This design was run with a modified .lib file in place of the original IHP SG13G2 PDK's. Gate delays, capacitances and power were changed (see the excerpt below), so these are not the results of the original IHP SG13G2. The PDK's .lef, .gds and wire RC files are unchanged.

<file path="src/rtl/branch_evaluator.sv">
// branch_evaluator
//   Multi-cycle branch comparator. It latches two operands and a RISC-V branch
//   funct3, then compares them DIGIT bits per cycle starting at the most
//   significant digit. It produces equal / signed-less / unsigned-less flags
//   and the resulting branch decision.
//
// Parameters
//   WIDTH       operand width in bits
//   DIGIT       bits compared per cycle (must divide WIDTH)
//   EARLY_EXIT  1: finish on the first differing digit, 0: always scan all digits
//
// Ports
//   i_clock           rising-edge clock
//   i_reset           asynchronous active-low reset
//   i_flush           synchronous abort of any in-flight comparison
//   i_valid/o_ready   request handshake
//   i_dataA/i_dataB   operands (rs1 / rs2)
//   i_op              branch funct3 (BEQ/BNE/BLT/BGE/BLTU/BGEU, 010/011 illegal)
//   o_valid/i_ready   result handshake
//   o_isEqual, o_isLessSigned, o_isLessUnsigned   comparison flags
//   o_taken           branch condition for the latched op
//   o_illegal         latched op was 010 or 011
module branch_evaluator #(
  parameter int WIDTH      = 32,
  parameter int DIGIT      = 8,
  parameter int EARLY_EXIT = 1
) (
  input  logic             i_clock,
  input  logic             i_reset,
  input  logic             i_flush,
  input  logic             i_valid,
  output logic             o_ready,
  input  logic [WIDTH-1:0] i_dataA,
  input  logic [WIDTH-1:0] i_dataB,
  input  logic [2:0]       i_op,
  output logic             o_valid,
  input  logic             i_ready,
  output logic             o_isEqual,
  output logic             o_isLessSigned,
  output logic             o_isLessUnsigned,
  output logic             o_taken,
  output logic             o_illegal
);

  localparam int N    = WIDTH / DIGIT;
  localparam int IDXW = (N > 1) ? $clog2(N) : 1;
  localparam logic [DIGIT-1:0] SIGN_FLIP = DIGIT'(1) << (DIGIT - 1);

  generate
    if ((WIDTH % DIGIT) != 0) begin : gBadDigit
      $error("branch_evaluator: WIDTH must be a multiple of DIGIT");
    end
  endgenerate

  typedef enum logic [1:0] {IDLE, SCAN, DONE} stateT;

  stateT            state, nextState;
  logic [WIDTH-1:0] aReg, bReg;
  logic [2:0]       opReg;
  logic [IDXW-1:0]  idx;
  logic             isEqualReg, lessSReg, lessUReg, diffFound;

  logic             accept;
  logic [DIGIT-1:0] digA, digB;
  logic             digDiff, digLessU, digLessS, atTop, atBottom;

  // The operands are shifted left once per scanned digit, so the digit being
  // examined always sits in the top DIGIT bits of the operand registers.
  assign digA     = aReg[WIDTH-1 -: DIGIT];
  assign digB     = bReg[WIDTH-1 -: DIGIT];
  assign digDiff  = (digA != digB);
  assign digLessU = (digA < digB);
  // Inverting the sign bit turns a two's-complement compare into an unsigned one.
  assign digLessS = ((digA ^ SIGN_FLIP) < (digB ^ SIGN_FLIP));
  assign atTop    = (idx == IDXW'(N - 1));
  assign atBottom = (idx == '0);

  assign accept = (state == IDLE) && i_valid && !i_flush;

  // Next-state logic. A flush always wins, including over the result handshake.
  always_comb begin
    nextState = state;
    case (state)
      IDLE: if (accept) nextState = SCAN;
      SCAN: if (atBottom || (digDiff && (EARLY_EXIT != 0))) nextState = DONE;
      DONE: if (i_ready) nextState = IDLE;
      default: nextState = IDLE;
    endcase
    if (i_flush) nextState = IDLE;
  end

  // State and datapath registers. Only the first differing digit sets the
  // flags, which keeps the result correct when the full scan is forced.
  always_ff @(posedge i_clock or negedge i_reset) begin
    if (!i_reset) begin
      state      <= IDLE;
      aReg       <= '0;
      bReg       <= '0;
      opReg      <= '0;
      idx        <= '0;
      isEqualReg <= 1'b0;
      lessSReg   <= 1'b0;
      lessUReg   <= 1'b0;
      diffFound  <= 1'b0;
    end else begin
      state <= nextState;
      if (accept) begin
        aReg       <= i_dataA;
        bReg       <= i_dataB;
        opReg      <= i_op;
        idx        <= IDXW'(N - 1);
        isEqualReg <= 1'b1;
        lessSReg   <= 1'b0;
        lessUReg   <= 1'b0;
        diffFound  <= 1'b0;
      end else if ((state == SCAN) && !i_flush) begin
        aReg <= aReg << DIGIT;
        bReg <= bReg << DIGIT;
        idx  <= idx - IDXW'(1);
        if (digDiff && !diffFound) begin
          diffFound  <= 1'b1;
          isEqualReg <= 1'b0;
          lessUReg   <= digLessU;
          lessSReg   <= atTop ? digLessS : digLessU;
        end
      end
    end
  end

  // Result outputs are only exposed in DONE so idle/reset values are all zero.
  always_comb begin
    o_ready          = (state == IDLE);
    o_valid          = (state == DONE);
    o_isEqual        = o_valid && isEqualReg;
    o_isLessSigned   = o_valid && lessSReg;
    o_isLessUnsigned = o_valid && lessUReg;
    o_illegal        = o_valid && (opReg[2:1] == 2'b01);
    o_taken          = 1'b0;
    case (opReg)
      3'b000:  o_taken = isEqualReg;
      3'b001:  o_taken = !isEqualReg;
      3'b100:  o_taken = lessSReg;
      3'b101:  o_taken = !lessSReg;
      3'b110:  o_taken = lessUReg;
      3'b111:  o_taken = !lessUReg;
      default: o_taken = 1'b0;
    endcase
    o_taken = o_taken && o_valid;
  end

endmodule

</file>
<file path="config.mk">
export PLATFORM = ihp-sg13g2
export DESIGN_NAME = branch_evaluator
export DESIGN_NICKNAME = d
export VERILOG_FILES = /design/src/rtl/branch_evaluator.sv
export SDC_FILE = /design/constraint.sdc
export NUM_CORES = 1
export LEC_CHECK = 0
export BUFFER_PORTS_ARGS = -buffer_cell sg13g2_buf_1
export CORE_MARGIN = 20
export CORE_UTILIZATION = 30
export DETAILED_ROUTE_END_ITERATION = 16
export LIB_FILES = /design/modified/sg13g2_stdcell_typ_1p20V_25C.lib
export PLACE_DENSITY = 0.47
export SLEW_MARGIN = 0
export SYNTH_ARGS = -nofsm -noshare
export SYNTH_HDL_FRONTEND = slang
export SYNTH_SLANG_ARGS = --single-unit
</file>
<file path="constraint.sdc">
create_clock -name i_clock -period 2.7 [get_ports i_clock]
set_input_delay 0.405 -clock i_clock [delete_from_list [all_inputs] [get_ports i_clock]]
set_output_delay 0.405 -clock i_clock [all_outputs]
set_load 0.01 [all_outputs]
</file>
<file path="ihp-sg13g2_excerpts/config.mk">
# Some lines of ihp-sg13g2/config.mk
# The design's config.mk overrides what is set with ?=.
export DONT_USE_CELLS += \
sg13g2_lgcp_1 \
sg13g2_sighold \
sg13g2_slgcp_1 \
sg13g2_dfrbp_2
export IO_PLACER_V ?= Metal2
export IO_PLACER_H ?= Metal3
export MIN_ROUTING_LAYER    ?= Metal2
export MAX_ROUTING_LAYER    ?= Metal5
</file>
<file path="ihp-sg13g2_excerpts/tech.lef">
# Some lines of ihp-sg13g2/lef/sg13g2_tech.lef
LAYER Metal1
  TYPE ROUTING ;
  DIRECTION HORIZONTAL ;
  PITCH 0.42 ;
  WIDTH 0.16 ;
END Metal1
LAYER Metal2
  TYPE ROUTING ;
  DIRECTION VERTICAL ;
  PITCH 0.48 ;
  WIDTH 0.20 ;
END Metal2
LAYER Metal3
  TYPE ROUTING ;
  DIRECTION HORIZONTAL ;
  PITCH 0.42 ;
  WIDTH 0.20 ;
END Metal3
LAYER Metal4
  TYPE ROUTING ;
  DIRECTION VERTICAL ;
  PITCH 0.48 ;
  WIDTH 0.20 ;
END Metal4
LAYER Metal5
  TYPE ROUTING ;
  DIRECTION HORIZONTAL ;
  PITCH 0.42 ;
  WIDTH 0.20 ;
END Metal5
# Some lines of ihp-sg13g2/lef/sg13g2_stdcell.lef
SITE CoreSite
  CLASS CORE ;
  SIZE 0.48 BY 3.78 ;
END CoreSite
</file>
<file path="ihp-sg13g2_excerpts/setRC.tcl">
# Some lines of ihp-sg13g2/setRC.tcl
# kohm/um and pF/um, for estimates until the routed wires are extracted.
set_layer_rc -layer Metal2 -resistance 2.53519E-03 -capacitance 1.69121E-04
set_layer_rc -layer Metal3 -resistance 1.54329E-03 -capacitance 1.82832E-04
set_layer_rc -layer Metal4 -resistance 6.31424E-04 -capacitance 1.66454E-04
set_layer_rc -layer Metal5 -resistance 6.84051E-04 -capacitance 8.57431E-05
set_wire_rc -signal -resistance 2.07259E-03 -capacitance 1.73072E-04
set_wire_rc -clock -resistance 2.48603E-03 -capacitance 1.44812E-04
</file>
<file path="ihp-sg13g2_excerpts/modified/cells.lib">
/* modified .lib (not the original values) */
/* Excerpt of the modified library that the flow read. It holds, for a selection of cell families,
   the type with the most instances after synthesis (run 1). It also covers part of the worst setup
   path after layout (run 1). Delay tables are given for some arcs of that path, cut to the rows and
   columns near its slews and loads. Of an arc's conditions, only those that set its delay on the
   path are kept. Further tables are examples, with their first few index points only. Other cells,
   attributes and tables are omitted. */
/* /design/modified/sg13g2_stdcell_typ_1p20V_25C.lib (modified) */
library (sg13g2_stdcell_typ_1p20V_25C) {
  delay_model : table_lookup;
  capacitive_load_unit (1,pf);
  leakage_power_unit : "1pW";
  time_unit : "1ns";
  voltage_unit : "1V";
  nom_voltage : 1.2;
  power_lut_template (POWER_7x7ds1) {
    variable_1 : input_transition_time;
    variable_2 : total_output_net_capacitance;
  }
  lu_table_template (TIMING_DELAY_7x7ds1) {
    variable_1 : input_net_transition;
    variable_2 : total_output_net_capacitance;
  }
  power_lut_template (passive_POWER_7x1ds1) {
    variable_1 : input_transition_time;
  }
  cell (sg13g2_a22oi_1) {
    area : 10.8486;
    cell_leakage_power : 119.424;
    pin (Y) {
      direction : "output";
      function : "!((A1*A2)+(B1*B2))";
      timing () {
        related_pin : "A2";
        timing_sense : negative_unate;
        timing_type : combinational;
        when : "(A1 * B1)";
        cell_rise (TIMING_DELAY_7x7ds1) {
          index_1 ("0.0186, 0.0966");
          index_2 ("0.001, 0.0234");
          values ( \
            "0.0706001, 0.220995", \
            "0.105153, 0.259844" \
          );
        }
      }
      internal_power () {
        related_pin : "B2";
        rise_power (POWER_7x7ds1) {
          index_1 ("0.0186, 0.0966");
          index_2 ("0.001, 0.0234");
          values ( \
            "0.00301416, 0.00329878", \
            "0.00270571, 0.0030354" \
          );
        }
      }
    }
    pin (A1) {
      direction : "input";
      capacitance : 0.00422091;
      rise_capacitance : 0.00418958;
      fall_capacitance : 0.00425224;
    }
    pin (A2) {
      direction : "input";
      capacitance : 0.00421014;
      rise_capacitance : 0.00428;
      fall_capacitance : 0.00414029;
    }
    pin (B1) {
      direction : "input";
      capacitance : 0.0041315;
      rise_capacitance : 0.00431807;
      fall_capacitance : 0.00394495;
    }
    pin (B2) {
      direction : "input";
      capacitance : 0.00410093;
      rise_capacitance : 0.00418715;
      fall_capacitance : 0.00401472;
    }
  }
  cell (sg13g2_and2_1) {
    area : 9.072;
    cell_leakage_power : 123.849;
    pin (X) {
      direction : "output";
      function : "(A*B)";
      timing () {
        related_pin : "A";
        timing_sense : positive_unate;
        timing_type : combinational;
        cell_rise (TIMING_DELAY_7x7ds1) {
          index_1 ("0.0186, 0.0966, 0.174");
          index_2 ("0.001, 0.0234");
          values ( \
            "0.053701, 0.109416", \
            "0.0797746, 0.136278", \
            "0.0968849, 0.154058" \
          );
        }
      }
    }
    pin (A) {
      direction : "input";
      capacitance : 0.00345788;
      rise_capacitance : 0.00346034;
      fall_capacitance : 0.00345541;
    }
    pin (B) {
      direction : "input";
      capacitance : 0.00344912;
      rise_capacitance : 0.00352172;
      fall_capacitance : 0.00337653;
    }
  }
  cell (sg13g2_buf_1) {
    area : 7.2576;
    cell_leakage_power : 115.833;
    pin (X) {
      direction : "output";
      function : "A";
      timing () {
        related_pin : "A";
        timing_sense : positive_unate;
        timing_type : combinational;
        cell_fall (TIMING_DELAY_7x7ds1) {
          index_1 ("0.0186, 0.0966");
          index_2 ("0.001, 0.0234");
          values ( \
            "0.0453205, 0.0927863", \
            "0.0735139, 0.122237" \
          );
        }
      }
    }
    pin (A) {
      direction : "input";
      capacitance : 0.00330455;
      rise_capacitance : 0.00334739;
      fall_capacitance : 0.00326171;
    }
  }
  cell (sg13g2_dfrbpq_1) {
    area : 48.9888;
    cell_leakage_power : 459.464;
    pin (Q) {
      direction : "output";
      function : "IQ";
      timing () {
        related_pin : "CLK";
        timing_sense : non_unate;
        timing_type : rising_edge;
        cell_rise (TIMING_DELAY_7x7ds1) {
          index_1 ("0.0186, 0.0966");
          index_2 ("0.001, 0.0234");
          values ( \
            "0.126613, 0.17946", \
            "0.157045, 0.210359" \
          );
        }
      }
    }
    pin (CLK) {
      direction : "input";
      capacitance : 0.00351749;
      rise_capacitance : 0.00377107;
      fall_capacitance : 0.00322165;
      internal_power () {
        rise_power (passive_POWER_7x1ds1) {
          index_1 ("0.0186, 0.0966");
          values ( \
            "0.0101631, 0.00980766" \
          );
        }
      }
    }
    pin (D) {
      direction : "input";
      capacitance : 0.00180292;
      rise_capacitance : 0.0017901;
      fall_capacitance : 0.00181574;
    }
    pin (RESET_B) {
      direction : "input";
      capacitance : 0.00646006;
      rise_capacitance : 0.00647267;
      fall_capacitance : 0.00644954;
    }
    ff (IQ,IQN) {
      clear : "RESET_B'";
      clocked_on : "CLK";
      next_state : "D";
    }
  }
  cell (sg13g2_inv_1) {
    area : 5.4432;
    cell_leakage_power : 100.175;
    pin (Y) {
      direction : "output";
      function : "!(A)";
      timing () {
        related_pin : "A";
        timing_sense : negative_unate;
        timing_type : combinational;
        cell_rise (TIMING_DELAY_7x7ds1) {
          index_1 ("0.0186, 0.0966");
          index_2 ("0.001, 0.0234, 0.039");
          values ( \
            "0.0193308, 0.0798031, 0.120449", \
            "0.0374434, 0.119736, 0.162001" \
          );
        }
      }
    }
    pin (A) {
      direction : "input";
      capacitance : 0.00329757;
      rise_capacitance : 0.00335708;
      fall_capacitance : 0.00323807;
    }
  }
  cell (sg13g2_mux2_1) {
    area : 18.144;
    cell_leakage_power : 443.41;
    pin (X) {
      direction : "output";
      function : "(!S*A0)+(S*A1)";
      timing () {
        related_pin : "S";
        timing_sense : negative_unate;
        timing_type : combinational;
        when : "(A0 * !A1)";
        cell_fall (TIMING_DELAY_7x7ds1) {
          index_1 ("0.0186, 0.0966");
          index_2 ("0.001, 0.0234");
          values ( \
            "0.182961, 0.270183", \
            "0.227029, 0.314156" \
          );
        }
      }
    }
    pin (A0) {
      direction : "input";
      capacitance : 0.00286397;
      rise_capacitance : 0.0029077;
      fall_capacitance : 0.00282022;
    }
    pin (A1) {
      direction : "input";
      capacitance : 0.00297115;
      rise_capacitance : 0.00301471;
      fall_capacitance : 0.00292759;
    }
    pin (S) {
      direction : "input";
      capacitance : 0.00520182;
      rise_capacitance : 0.00524949;
      fall_capacitance : 0.00515415;
    }
  }
  cell (sg13g2_nand2_1) {
    area : 7.2576;
    cell_leakage_power : 93.4324;
    pin (Y) {
      direction : "output";
      function : "!(A*B)";
      timing () {
        related_pin : "A";
        timing_sense : negative_unate;
        timing_type : combinational;
        cell_rise (TIMING_DELAY_7x7ds1) {
          index_1 ("0.0186, 0.0966");
          index_2 ("0.001, 0.0234");
          values ( \
            "0.022718, 0.0868603", \
            "0.0437056, 0.129513" \
          );
        }
      }
      internal_power () {
        related_pin : "B";
        rise_power (POWER_7x7ds1) {
          index_1 ("0.0186, 0.0966, 0.174");
          index_2 ("0.001, 0.0234, 0.039");
          values ( \
            "0.00266623, 0.00286789, 0.00283415", \
            "0.00245771, 0.00268182, 0.00268893", \
            "0.00261673, 0.00259753, 0.00264826" \
          );
        }
      }
    }
    pin (A) {
      direction : "input";
      capacitance : 0.00346312;
      rise_capacitance : 0.00351317;
      fall_capacitance : 0.00341306;
    }
    pin (B) {
      direction : "input";
      capacitance : 0.00357374;
      rise_capacitance : 0.00371524;
      fall_capacitance : 0.00343224;
    }
  }
  cell (sg13g2_nor2b_1) {
    area : 9.072;
    cell_leakage_power : 170.638;
    pin (Y) {
      direction : "output";
      function : "!(A+!B_N)";
      timing () {
        related_pin : "A";
        timing_sense : negative_unate;
        timing_type : combinational;
        cell_fall (TIMING_DELAY_7x7ds1) {
          index_1 ("0.0966, 0.174");
          index_2 ("0.001, 0.0234");
          values ( \
            "0.0344634, 0.0958304", \
            "0.043585, 0.12332" \
          );
        }
      }
    }
    pin (A) {
      direction : "input";
      capacitance : 0.0032743;
      rise_capacitance : 0.00335707;
      fall_capacitance : 0.00319153;
    }
    pin (B_N) {
      direction : "input";
      capacitance : 0.00253784;
      rise_capacitance : 0.00257167;
      fall_capacitance : 0.00250403;
    }
  }
  cell (sg13g2_o21ai_1) {
    area : 9.072;
    cell_leakage_power : 163.366;
    pin (Y) {
      direction : "output";
      function : "!((A1+A2)*B1)";
      timing () {
        related_pin : "A1";
        timing_sense : negative_unate;
        timing_type : combinational;
        cell_rise (TIMING_DELAY_7x7ds1) {
          index_1 ("0.0186, 0.0966, 0.174");
          index_2 ("0.001, 0.0234");
          values ( \
            "0.05481, 0.183374", \
            "0.0781856, 0.209946", \
            "0.0933849, 0.232687" \
          );
        }
      }
    }
    pin (A1) {
      direction : "input";
      capacitance : 0.00343898;
      rise_capacitance : 0.00353346;
      fall_capacitance : 0.0033445;
    }
    pin (A2) {
      direction : "input";
      capacitance : 0.00340741;
      rise_capacitance : 0.00359809;
      fall_capacitance : 0.00321673;
    }
    pin (B1) {
      direction : "input";
      capacitance : 0.00327382;
      rise_capacitance : 0.00336561;
      fall_capacitance : 0.00318203;
    }
  }
  cell (sg13g2_or4_1) {
    area : 14.5152;
    cell_leakage_power : 165.065;
    pin (X) {
      direction : "output";
      function : "(A+B+C+D)";
      timing () {
        related_pin : "A";
        timing_sense : positive_unate;
        timing_type : combinational;
        cell_rise (TIMING_DELAY_7x7ds1) {
          index_1 ("0.0186, 0.0966");
          index_2 ("0.001, 0.0234, 0.039");
          values ( \
            "0.0763315, 0.155026, 0.204955", \
            "0.125012, 0.203533, 0.253479" \
          );
        }
      }
    }
    pin (A) {
      direction : "input";
      capacitance : 0.00318306;
      rise_capacitance : 0.00319925;
      fall_capacitance : 0.00316686;
    }
    pin (B) {
      direction : "input";
      capacitance : 0.00307149;
      rise_capacitance : 0.00311467;
      fall_capacitance : 0.00302833;
    }
    pin (C) {
      direction : "input";
      capacitance : 0.0030312;
      rise_capacitance : 0.00309391;
      fall_capacitance : 0.00296851;
    }
    pin (D) {
      direction : "input";
      capacitance : 0.00293022;
      rise_capacitance : 0.00305848;
      fall_capacitance : 0.00280195;
    }
  }
  cell (sg13g2_xnor2_1) {
    area : 14.5152;
    cell_leakage_power : 179.186;
    pin (Y) {
      direction : "output";
      function : "!(A^B)";
    }
    pin (A) {
      direction : "input";
      capacitance : 0.00579044;
      rise_capacitance : 0.00582463;
      fall_capacitance : 0.00575626;
    }
    pin (B) {
      direction : "input";
      capacitance : 0.00524096;
      rise_capacitance : 0.0052629;
      fall_capacitance : 0.00521902;
    }
  }
  cell (sg13g2_xor2_1) {
    area : 14.5152;
    pin (X) {
      direction : "output";
      function : "(A^B)";
      timing () {
        related_pin : "B";
        timing_sense : positive_unate;
        timing_type : combinational;
        when : "!A";
        cell_fall (TIMING_DELAY_7x7ds1) {
          index_1 ("0.0186, 0.0966");
          index_2 ("0.001, 0.0234, 0.039");
          values ( \
            "0.11497, 0.201464, 0.251435", \
            "0.159293, 0.247838, 0.298237" \
          );
        }
      }
    }
    pin (A) {
      direction : "input";
      capacitance : 0.00591763;
      rise_capacitance : 0.00598806;
      fall_capacitance : 0.00584719;
    }
    pin (B) {
      direction : "input";
      capacitance : 0.00528968;
      rise_capacitance : 0.00537327;
      fall_capacitance : 0.00520608;
    }
  }
}
</file>
Results with the modified .lib:
# Word-level counts from Yosys, hierarchy flattened

Index checks and enable logic that the tools add are counted.

Add/subtract/negate cells: 1
$lt $le $gt $ge: 2
Eq/ne operators: 13
Mux-type cells: 25
Bitwise gates (word level): 2
Reductions and logical operators: 22

Operator list:

| cell                  | number |
|---|---|
| $mux W32              | 4 |
| $lt A8 B8 Y1          | 2 |
| $mux W1               | 13 |
| $eq A3 B3 Y1 const B  | 4 |
| $mux W2               | 6 |
| $logic_and A1 B1 Y1   | 9 |
| $ne A8 B8 Y1          | 1 |
| $ne A3 B2 Y1 const B  | 2 |
| $pmux W1 S6           | 1 |
| $pmux W2 S3           | 1 |
| $logic_not A1 Y1      | 5 |
| $eq A2 B1 Y1 const B  | 2 |
| $eq A2 B2 Y1 const B  | 2 |
| $logic_not A2 Y1      | 2 |
| $reduce_bool A2 Y1    | 2 |
| $eq A3 B1 Y1 const B  | 1 |
| $logic_not A3 Y1      | 1 |
| $ne A3 B3 Y1 const B  | 1 |
| $reduce_and A3 Y1     | 1 |
| $not A1 Y1            | 2 |
| $reduce_and A2 Y1     | 1 |
| $sub A2 B1 Y2 const B | 1 |
| $logic_or A1 B1 Y1    | 1 |

Bits in registers: 75
Input bits: 72
Output and inout port bits: 7
Logic and storage cells: 74

# Longest topological paths before layout

Gate-level depths: netlist (run 1).

Depth after elaboration: 6
Mapped depth: 8
Gate-level depth less buffers: 5

# Worst setup path before layout (run 1)

Ideal clock, no wire load.

Kind: input to register
From: input i_flush
To: register aReg[11]
Setup time: 96 ps
Arrival time: 1106 ps
Data required time: 2604 ps
Slack: 1498 ps
Cell stages on the path: 7
Path buffers: 3
Path through: nor2_1 -> and2_1 -> buf_1 -> buf_2 -> buf_2 -> a22oi_1 -> nand2_1

Longest elaborated chain between the ends: 3
Elaborated cells between the ends (all ways): 5
Those cells by class: 1 x mux; 4 x reduce/logical

RTL lines:

| what                                           | line    | RTL |
|---|---|---|
| from (decl)                                    | 30      | `input logic i_flush,` |
| $logic_not A1 Y1 (*)                           | 78, 116 |  |
| $logic_and A1 B1 Y1, on equally long branches  | 78, 116 |  |
| $mux W32 or $reduce_bool A2 Y1 (tied branches) | -       |  |
| to (signal assigned)                           | 108     | `aReg <= i_dataA;` |
| to (signal assigned)                           | 117     | `aReg <= aReg << DIGIT;` |
| to (decl)                                      | 58      | `logic [WIDTH-1:0] aReg, bReg;` |

Mark *: on every way between the ends. The rest lies on a longest branch, timed or not.
A chain may end at the register's enable or synchronous reset.

# Final worst setup path (run 1)

From: register opReg[1]
To: output o_taken

Longest elaborated chain between the ends: 3
Elaborated cells between the ends (all ways): 8
Those cells by class: 5 x eq/ne; 1 x mux; 2 x reduce/logical

RTL lines:

| what                                       | line | RTL |
|---|---|---|
| from (decl)                                | 59   | `logic [2:0] opReg;` |
| from (signal assigned)                     | 110  | `opReg <= i_op;` |
| $eq A3 B3 Y1, or another cell as far along | 139  | `case (opReg)` |
| $pmux W1 S6 (*)                            | 139  |  |
| $logic_and A1 B1 Y1 (*)                    | 148  | `o_taken = o_taken && o_valid;` |
| to (decl)                                  | 41   | `output logic o_taken,` |

Marks and branches as above.

# Use of the excerpt's cells after synthesis (run 1)

Cells by type:

| cell type                     | number | area (µm²) |
|---|---|---|
| nand2_1                       | 102    | 740.3 |
| dfrbpq_1                      | 75     | 3674.2 |
| a22oi_1                       | 67     | 726.9 |
| inv_1                         | 20     | 108.9 |
| buf_1                         | 13     | 94.3 |
| xnor2_1                       | 10     | 145.2 |
| and2_1                        | 8      | 72.6 |
| nor2b_1                       | 8      | 72.6 |
| mux2_1                        | 4      | 72.6 |
| o21ai_1                       | 4      | 36.3 |
| or4_1                         | 2      | 29.0 |
| xor2_1                        | 2      | 29.0 |
| types not in the excerpt (13) | 41     | 406.4 |
| all cells                     | 356    | 6208.2 |

# Cell delays on the worst setup path of the routed design (run 1)

With extracted wires. A load is pins plus wire; the timer also models wire resistance, so a delay can differ from the table's value at that load.

Kind: register to output
Clock arrival at the launching flip-flop: 0.2972 ns

Arcs:

| cell type | timing arc | edges      | wire delay to the input (ns) | slew at the input (ns) | load capacitance (pF) | arc delay (ns) |
|---|---|---|---|---|---|---|
| dfrbpq_1  | CLK->Q     | rise->rise | 0.0000                       | 0.0252                 | 0.0201                | 0.1741 |
| mux2_1    | S->X       | rise->fall | 0.0002                       | 0.0720                 | 0.0062                | 0.2334 |
| xor2_1    | B->X       | fall->fall | 0.0000                       | 0.0574                 | 0.0056                | 0.1548 |
| a22oi_1   | A2->Y      | fall->rise | 0.0001                       | 0.0819                 | 0.0047                | 0.1239 |
| nor2b_1   | A->Y       | rise->fall | 0.0000                       | 0.0978                 | 0.0046                | 0.0446 |
| buf_1     | A->X       | fall->fall | 0.0000                       | 0.0288                 | 0.0146                | 0.0777 |

Arrival time: 1.1065 ns
Data required time: 2.2950 ns
Slack: 1.1885 ns

Results with the modified .lib:
==> run summary, run 1 <==
status: finished, violations left
failing checks: max-fanout violations
compound-cell area share of the yosys netlist: 14.1%
Clock Latency Late Sink: 0.30 ns
DP Worst Slack: 0.999 ns
Layout fillers: 1,291
CTS H-Tree Depth: 4
dominant cell by count in the synthesized netlist: nand2_1
final net count: 544
row count: 37
RePlAce Congestion: 0.504
die area: 0.0338 mm2
Finished Layout Cells: 475
first-pass GRT wire length: 19.9 mm
flop and latch count out of synthesis: 75
Initial Util: 30.9%
mux contribution to synthesized area: 1.17%
Slew @ Worst Pin: 0.308 ns
Sw Share: 21.9%
syn_nets: 428
Reg area: 0.00367 mm2
Seq/Total Area, Yosys: 59.2%
HP Start: i_flush
CTS root buf: buf_8
DRT Pass-1 Iters: 4
Slowest cell on crit path: mux2_1
DRT antenna net count: 0
PwrDens: 479 mW/mm2
initial antenna violation count: 0
Worst setup EP type: primary output
final setup vio count: 0
Area contributors post-synth: dfrbpq_1 59%, nand2_1 12%, a22oi_1 12%
Synth Instances: 356
post-CTS sizing: 0
Synth cell types: 25
Routed WL: 12.7 mm
WHS: 0.230 ns
CP Data Required Time: 2.30 ns
Buf/Inv on CP: 1
Startpoint Class: flop
Pint: 2.88 mW
Yosys top cell area share: 59.2%
CP arrival: 1.11 ns
count of input and output buffers: 78
Final Skew: 0.00783 ns
reg2reg path depth: 8
Die X: 184 um
vias in the first global route: 3,160
die height: 184 um
cts hold-fix bufs: 0
clk buf depth: 2
Slew headroom: 87.7%
Comb pwr share: 11.3%
pins over their slew limit: 0
core region area: 0.0201 mm2
CTS Buf Count: 17
Worst R2R Setup Slack: 1.31 ns
Metal3 routed WL: 5.57 mm
Max stage delay on crit path: 0.23 ns
RSZ-0062 raised after global routing: no
layout cell share with drive strength beyond 1: 5.05%
cell total after placement: 453
routed len/inst: 26.8 um
WL Metal2: 7.09 mm
CTS tree: built
worst hold endpoint: state[1]
worst min-delay path category: primary input to flop
kind of critical path: flop to primary output
xor and xnor area share after synthesis: 2.81%
period utilization: 56.0%
Clock Pin Slew Worst Setup and Hold Paths: 0.03 ns
Yosys top cell by area: dfrbpq_1
Metal4 wire len: 44 um
Synth Cell Area: 0.00621 mm2
DPL Wire Length: 10.1 mm
Post-synth top flop: dfrbpq_1
Area after DPL: 0.00690 mm2
TNS Setup: 0 ns
Area growth syn-to-layout: 23.9%
Sink Count: 75
Clk pwr share: 40.1%
Switching Power: 0.806 mW
Levels on crit path: 5
Finished Cell Area: 0.00770 mm2
Reg power frac: 48.5%
syn_area_per_cell: 17.4 um2
pin count of the biggest net entering global routing: 17
largest family of logic cells by synthesized area: simple AND/OR/NAND/NOR gates
max-fanout violation count: 1
CP max FO: 4
Leakage Power: 1160 nW
number of diodes: 0
Tap Cells: 0
Total GRT Usage: 5.27%
critical-path cell list: mux2_1 > xor2_1 > a22oi_1 > nor2b_1 > buf_1
grt total ovfl: 0
Final Worst Setup Slack: 1.19 ns
minimum clock period: 1.51 ns
yosys warns: 1
Simple-Gate Fraction of Synth Area: 18.3%
Core Util, Final: 38.3%
Reg-to-Reg End: aReg[4]
RR Startpoint: state[0]
Final Total Pwr: 3.68 mW
Commonest cells post-synth: 102 x nand2_1, 75 x dfrbpq_1, 67 x a22oi_1
max frequency: 662 MHz
Top-Level Pins: 79
area of the multi-input gates: 0.00226 mm2
hold path cells: 2
Post-CTS Setup Inserts: 0
VDD IR max: 9.68 mV
DRT iter0 DRCs: 74
Max-Cap Viols: 0
cell family with most CP delay: multiplexers
Final Hold Violating Endpoints: 0
vias post-DR: 2,785
vias per cell: 5.86
# DRC: 0
## how the worst max path moves through the flow
stage | start | endpoint | slack (ns)
global route | opReg[1] | o_taken | 1.10
floorplan | i_flush | aReg[11] | 1.50
finish | opReg[1] | o_taken | 1.19
global placement | i_flush | aReg[17] | 1.01
CTS | opReg[1] | o_taken | 1.17
detailed placement | i_flush | aReg[4] | 1.0
## layout by cell type (no fill, tap or decap), types with 2 or more instances in the layout
master and n:
nor2b_1 8, buf_1 117, nand2_1 102, and3_1 3, a22oi_1 67, a221oi_1 2, xor2_1 2, and2_1 8
mux2_1 4, or4_1 2, o21ai_1 4, dfrbpq_1 75, inv_1 20, nor2_1 8, a21o_1 3, nand4_1 2
buf_16 16, buf_2 6, a21oi_1 5, nand2b_1 5, xnor2_1 10
## power groups by stage
stage               sequential [mW]  clock (mW)  combinational [mW]
global route                   1.81        1.55               0.469
floorplan                      1.76           0               0.317
global placement               1.80           0               0.414
detailed placement             1.80           0               0.419
finish                         1.79        1.48               0.417
CTS                            1.79        1.50               0.422
## state kept, by name, summed over array words and instances (netlist names)
register / cells
diffFound: 1
idx: 2
opReg: 3
state: 2
lessSReg: 1
lessUReg: 1
aReg: 32
isEqualReg: 1
bReg: 32
## routing by layer
metal / global-route usage, % / vias up / part of all wire (%)
Metal1: - / 1528 / -
Metal2: 13.3 / 1245 / 56
Metal3: 8.34 / 12 / 44
Metal4: 0 / 0 / 0.35
Metal5: 0 / - / 0
## logic make-up after synthesis
kind of cell	Yosys count
and+or+nand+nor	143
xor gates and xnor gates	12
DFF	75
AOI/OAI and AO/OA	81
buffers and inverters	41
muxes	4
## layout make-up
cell class | instances | area share [%]
clock buffers | 22 | 10.3
inverters | 20 | 1.41
multi-input cells | 240 | 29.4
flip-flops and latches | 75 | 47.7
repair buffers | 118 | 11.2
No activity file was read; power rests on OpenSTA's default activity.
==> run 2, diff against run 1 <==
--- a/config.mk
+++ b/config.mk
@@ -10,7 +10,7 @@
 export CORE_UTILIZATION = 30
 export DETAILED_ROUTE_END_ITERATION = 16
 export LIB_FILES = /design/modified/sg13g2_stdcell_typ_1p20V_25C.lib
-export PLACE_DENSITY = 0.47
+export PLACE_DENSITY = 0.49
 export SLEW_MARGIN = 0
 export SYNTH_ARGS = -nofsm -noshare
 export SYNTH_HDL_FRONTEND = slang
==> constraint.sdc (replaced) <==
create_clock -name i_clock -period 1.2 [get_ports i_clock]
set_input_delay 0.18 -clock i_clock [delete_from_list [all_inputs] [get_ports i_clock]]
set_output_delay 0.18 -clock i_clock [all_outputs]
set_load 0.01 [all_outputs]
Results with the modified .lib:
==> run 2 against run 1 <==
  * The flow finishes with violations (max-fanout violations, negative setup slack)
  * Largest cell class unchanged
  * Sequential power increased by 120%
  * First-iteration DRC count unchanged
  * Critical path type unchanged
  * Routed wire length increased by 4.1%
==> run summary, run 2 (synthesized netlist as in run 1, its figures left out) <==
status: finished, violations left
failing checks: max-fanout violations, negative setup slack
Worst setup EP type: primary output
RSZ-0062 raised after global routing: yes
layout cell share with drive strength beyond 1: 9.80%
final net count: 569
Slew headroom: 88.3%
worst hold endpoint: aReg[15]
vias post-DR: 2,902
CTS Buf Count: 17
Top Registers: aReg (32), bReg (32), opReg (3)
routed len/inst: 26.5 um
Worst R2R Setup Slack: 0.11 ns
HP Start: i_dataA[15]
kind of critical path: flop to primary output
grt total ovfl: 0
max-fanout violation count: 1
vias in the first global route: 3,180
Final Worst Setup Slack: -0.0345 ns
Slew @ Worst Pin: 0.293 ns
Die X: 184 um
CP Data Required Time: 1.02 ns
Clock Pin Slew Worst Setup and Hold Paths: 0.03 ns
hold path cells: 3
Top-Level Pins: 79
Startpoint Class: flop
# DRC: 0
DPL Wire Length: 10.6 mm
cell total after placement: 475
DP Worst Slack: 0.0109 ns
DRT antenna net count: 0
pins over their slew limit: 0
first-pass GRT wire length: 20.8 mm
worst min-delay path category: primary input to flop
PwrDens: 1050 mW/mm2
RR Startpoint: bReg[30]
Initial Util: 30.9%
VDD IR max: 30.9 mV
Layout fillers: 1,287
Sink Count: 75
vias per cell: 5.80
Total GRT Usage: 5.49%
CTS tree: built
crit path launch: opReg[1]
Finished Layout Cells: 500
commonest non-fill, non-tap cells in the layout: 118 x buf_1, 102 x nand2_1, 73 x dfrbpq_1, 67 x a22oi_1, 25 x buf_2
CP arrival: 1.05 ns
Tap Cells: 0
count of input and output buffers: 78
Area growth syn-to-layout: 28.5%
Final Hold Violating Endpoints: 0
Max-Cap Viols: 0
core region area: 0.0201 mm2
WHS: 0.0668 ns
CTS H-Tree Depth: 4
die area: 0.0338 mm2
number of diodes: 0
commonest non-fill, non-tap cell in the layout: buf_1
Final Skew: 0.00429 ns
clk buf depth: 2
minimum clock period: 1.23 ns
DRT Pass-1 Iters: 5
Final Total Pwr: 8.37 mW
Reg-to-Reg End: state[1]
Clock Latency Late Sink: 0.30 ns
final setup vio count: 1
CTS root buf: buf_8
period utilization: 103%
Core Util, Final: 39.8%
initial antenna violation count: 0
DRT iter0 DRCs: 74
max frequency: 810 MHz
pin count of the biggest net entering global routing: 17
reg2reg path depth: 6
die height: 184 um
row count: 37
Leakage Power: 1140 nW
Routed WL: 13.2 mm
CP max FO: 2
RePlAce Congestion: 0.499
-- run 2: critical path, stage by stage (launching register included) --
cell,delay [ns]
dfrbpq_2,0.15
mux2_1,0.21
xor2_1,0.15
a22oi_1,0.12
nor2b_1,0.04
buf_2,0.07
-- run 2: worst max path at each step --
stage | endpoint | slack [ns] | cells after the start
CTS | o_taken | -0.05 | 5
finish | o_taken | -0.03 | 5
detailed placement | bReg[27] | 0.01 | 8
global placement | bReg[27] | 0.02 | 8
floorplan | lessSReg | 0.16 | 5
global route | o_taken | -0.11 | 5
-- run 2: per-stage QoR --
| step | cell area [um2] | setup TNS (ns) |
|---|---|---|
| after detailed placement | 7150 | 0 |
| after global placement | 7150 | 0 |
| after floorplan | 6210 | 0 |
| after global routing | 7980 | -0.108 |
| after CTS | 7970 | -0.0519 |
| final | 7980 | -0.0345 |
-- run 2: cell type report --
| type | instances | area (um2) | share of cell area (%) |
|---|---|---|---|
| clock buffers | 22 | 795 | 9.96 |
| inverters | 20 | 109 | 1.36 |
| flip-flops and latches | 75 | 3680 | 46.1 |
| repair buffers | 143 | 1140 | 14.3 |
| multi-input cells | 240 | 2260 | 28.3 |
-- run 2: power by group --
group	internal (mW)	switching (mW)	total, mW
Clock	2.25	1.07	3.32
Combinational	0.527	0.528	1.05
Sequential	3.75	0.247	4.00
Total	6.53	1.84	8.37
-- run 2: timing repair --
item                                    in CTS  in global routing
setup buffers                                1                  1
resized for setup                            2                  3
hold endpoints to repair                     1                  0
pin swaps                                    1                  2
hold buffers                                 1                  0
endpoints found under the setup margin       1                 16
-- run 2: layer usage --
metal | vias to the layer above | track usage [%] | routed length [um]
Metal5 | - | 0 | 0
Metal4 | 0 | 0 | 122
Metal3 | 20 | 8.85 | 5760
Metal2 | 1311 | 13.7 | 7340
Metal1 | 1571 | - | -
==> run 3, diff against run 2 <==
--- a/config.mk
+++ b/config.mk
@@ -7,10 +7,10 @@
 export LEC_CHECK = 0
 export BUFFER_PORTS_ARGS = -buffer_cell sg13g2_buf_1
 export CORE_MARGIN = 20
-export CORE_UTILIZATION = 30
+export CORE_UTILIZATION = 35
 export DETAILED_ROUTE_END_ITERATION = 16
 export LIB_FILES = /design/modified/sg13g2_stdcell_typ_1p20V_25C.lib
-export PLACE_DENSITY = 0.49
+export PLACE_DENSITY = 0.56
 export SLEW_MARGIN = 0
 export SYNTH_ARGS = -nofsm -noshare
 export SYNTH_HDL_FRONTEND = slang
Results with the modified .lib:
==> run 3 against run 2 <==
  * The run still ends with max-fanout violations, negative setup slack unresolved
  * Combinational power about the same
  * Count of clock-buffer cells in the layout unchanged
  * Maximum frequency decreased by 3.4%
  * Die area decreased by 11%
  * Register-to-register slack got worse by 0.02 ns
  * Global-route usage increased by 0.31 points
  * First-iteration DRC count decreased by 12%
  * Flip-flop and latch count unchanged
  * Sequential power about the same
  * Core utilization increased by 5.1 points
  * Critical path type unchanged
==> run summary, run 3 (synthesized netlist as in run 1, its figures left out) <==
pins over their slew limit: 0
Sink Count: 75
initial antenna violation count: 0
CP Data Required Time: 1.02 ns
CTS Buf Count: 17
vias post-DR: 2,869
Max-Cap Viols: 0
routed len/inst: 25.3 um
Tap Cells: 0
final setup vio count: 1
failing checks: max-fanout violations, negative setup slack
DRT iter0 DRCs: 65
Final Worst Setup Slack: -0.0779 ns
WHS: 0.0356 ns
RePlAce Congestion: 0.525
Total GRT Usage: 5.80%
Buf/Inv on CP: 1
grt total ovfl: 0
row count: 34
Max stage delay on crit path: 0.22 ns
# DRC: 0
CP arrival: 1.10 ns
max frequency: 783 MHz
commonest non-fill, non-tap cells in the layout: 112 x buf_1, 102 x nand2_1, 74 x dfrbpq_1, 67 x a22oi_1, 23 x buf_8
CTS root buf: buf_4
period utilization: 106%
pin count of the biggest net entering global routing: 17
Final Hold Violating Endpoints: 0
vias per cell: 5.80
Routed WL: 12.5 mm
first-pass GRT wire length: 19.6 mm
CTS H-Tree Depth: 4
DPL Wire Length: 10.1 mm
core region area: 0.0171 mm2
RSZ-0062 raised after global routing: yes
commonest non-fill, non-tap cell in the layout: buf_1
Final Skew: 0.00270 ns
count of input and output buffers: 78
Initial Util: 36.3%
status: finished, violations left
Slew headroom: 89.7%
Top-Level Pins: 79
CTS tree: built
Top Registers: aReg (32), bReg (32), opReg (3)
Slew @ Worst Pin: 0.259 ns
vias in the first global route: 3,065
die area: 0.0300 mm2
CP max FO: 4
Final Total Pwr: 7.05 mW
Leakage Power: 887 nW
Startpoint Class: flop
max-fanout violation count: 1
DRT Pass-1 Iters: 4
TNS Setup: -0.0779 ns
DRT antenna net count: 0
Core Util, Final: 44.9%
number of diodes: 0
worst min-delay path category: primary input to flop
layout cell share with drive strength beyond 1: 10.1%
final net count: 564
cell total after placement: 469
clk buf depth: 2
critical-path cell list: mux2_1 > xor2_1 > a22oi_1 > nor2b_1 > buf_2
Area growth syn-to-layout: 23.5%
kind of critical path: flop to primary output
VDD IR max: 19.4 mV
die height: 173 um
cell family with most CP delay: multiplexers
PwrDens: 919 mW/mm2
Worst setup EP type: primary output
minimum clock period: 1.28 ns
Clock Pin Slew Worst Setup and Hold Paths: 0.03 ns
Slowest cell on crit path: mux2_1
Die X: 173 um
Finished Layout Cells: 495
Clock Latency Late Sink: 0.33 ns
## run 3: final cells by class
class                      count  area, um2
timing repair buffer         138       1180
multi-input combinational    240       2260
inverter                      20        109
fill                        1069       9420
sequential                    75       3680
clock buffer                  22        437
## run 3: stage by stage
step	worst slack, ns	instance area, um2
finish	-0.0779	7670
global placement	0.111	7190
global route	-0.146	7670
CTS	-0.0987	7640
floorplan	0.159	6210
detailed placement	0.0649	7190
## run 3: routing by layer
metal	up-vias	track usage (%)	routed length (um)	share of wire [%]
Metal1	1571	-	-	-
Metal2	1267	15.0	6950	56
Metal3	31	8.91	5350	43
Metal4	0	0	210	1.7
Metal5	-	0	0	0
## run 3: where the power goes
part	internal, mW	switching [mW]
clock network	1.18	0.812
registers	3.75	0.249
logic	0.538	0.523
total	5.46	1.58
## run 3: worst register-to-register path, delay by kind of cell (launching register included)
kind            cells  stage delay [ns]
buf+inv             1             0.12
xor+xnor            1             0.19
flops               1             0.17
simple gates        2             0.31
compound gates      2             0.22
## run 3: worst paths after layout
kind	start	endpoint	slack [ns]	cells past startpoint
worst min-delay path	i_dataA[12]	aReg[12]	0.04	3
min in group asynchronous	i_reset	aReg[18]	0.18	1
worst min register to register	bReg[17]	bReg[17]	0.26	2
worst max-delay path	opReg[1]	o_taken	-0.08	5
worst max register to register	aReg[27]	lessUReg	0.09	6
max in group asynchronous	i_reset	aReg[15]	0.74	2
## run 3: repair_timing
| item | in CTS | in global routing |
|---|---|---|
| gates resized for setup | 2 | 1 |
| hold buffers | 1 | 0 |
| setup buffers | 0 | 3 |
| endpoints found under the setup margin | 1 | 7 |
| endpoints found under the hold margin | 1 | 0 |
| pin swaps | 1 | 3 |
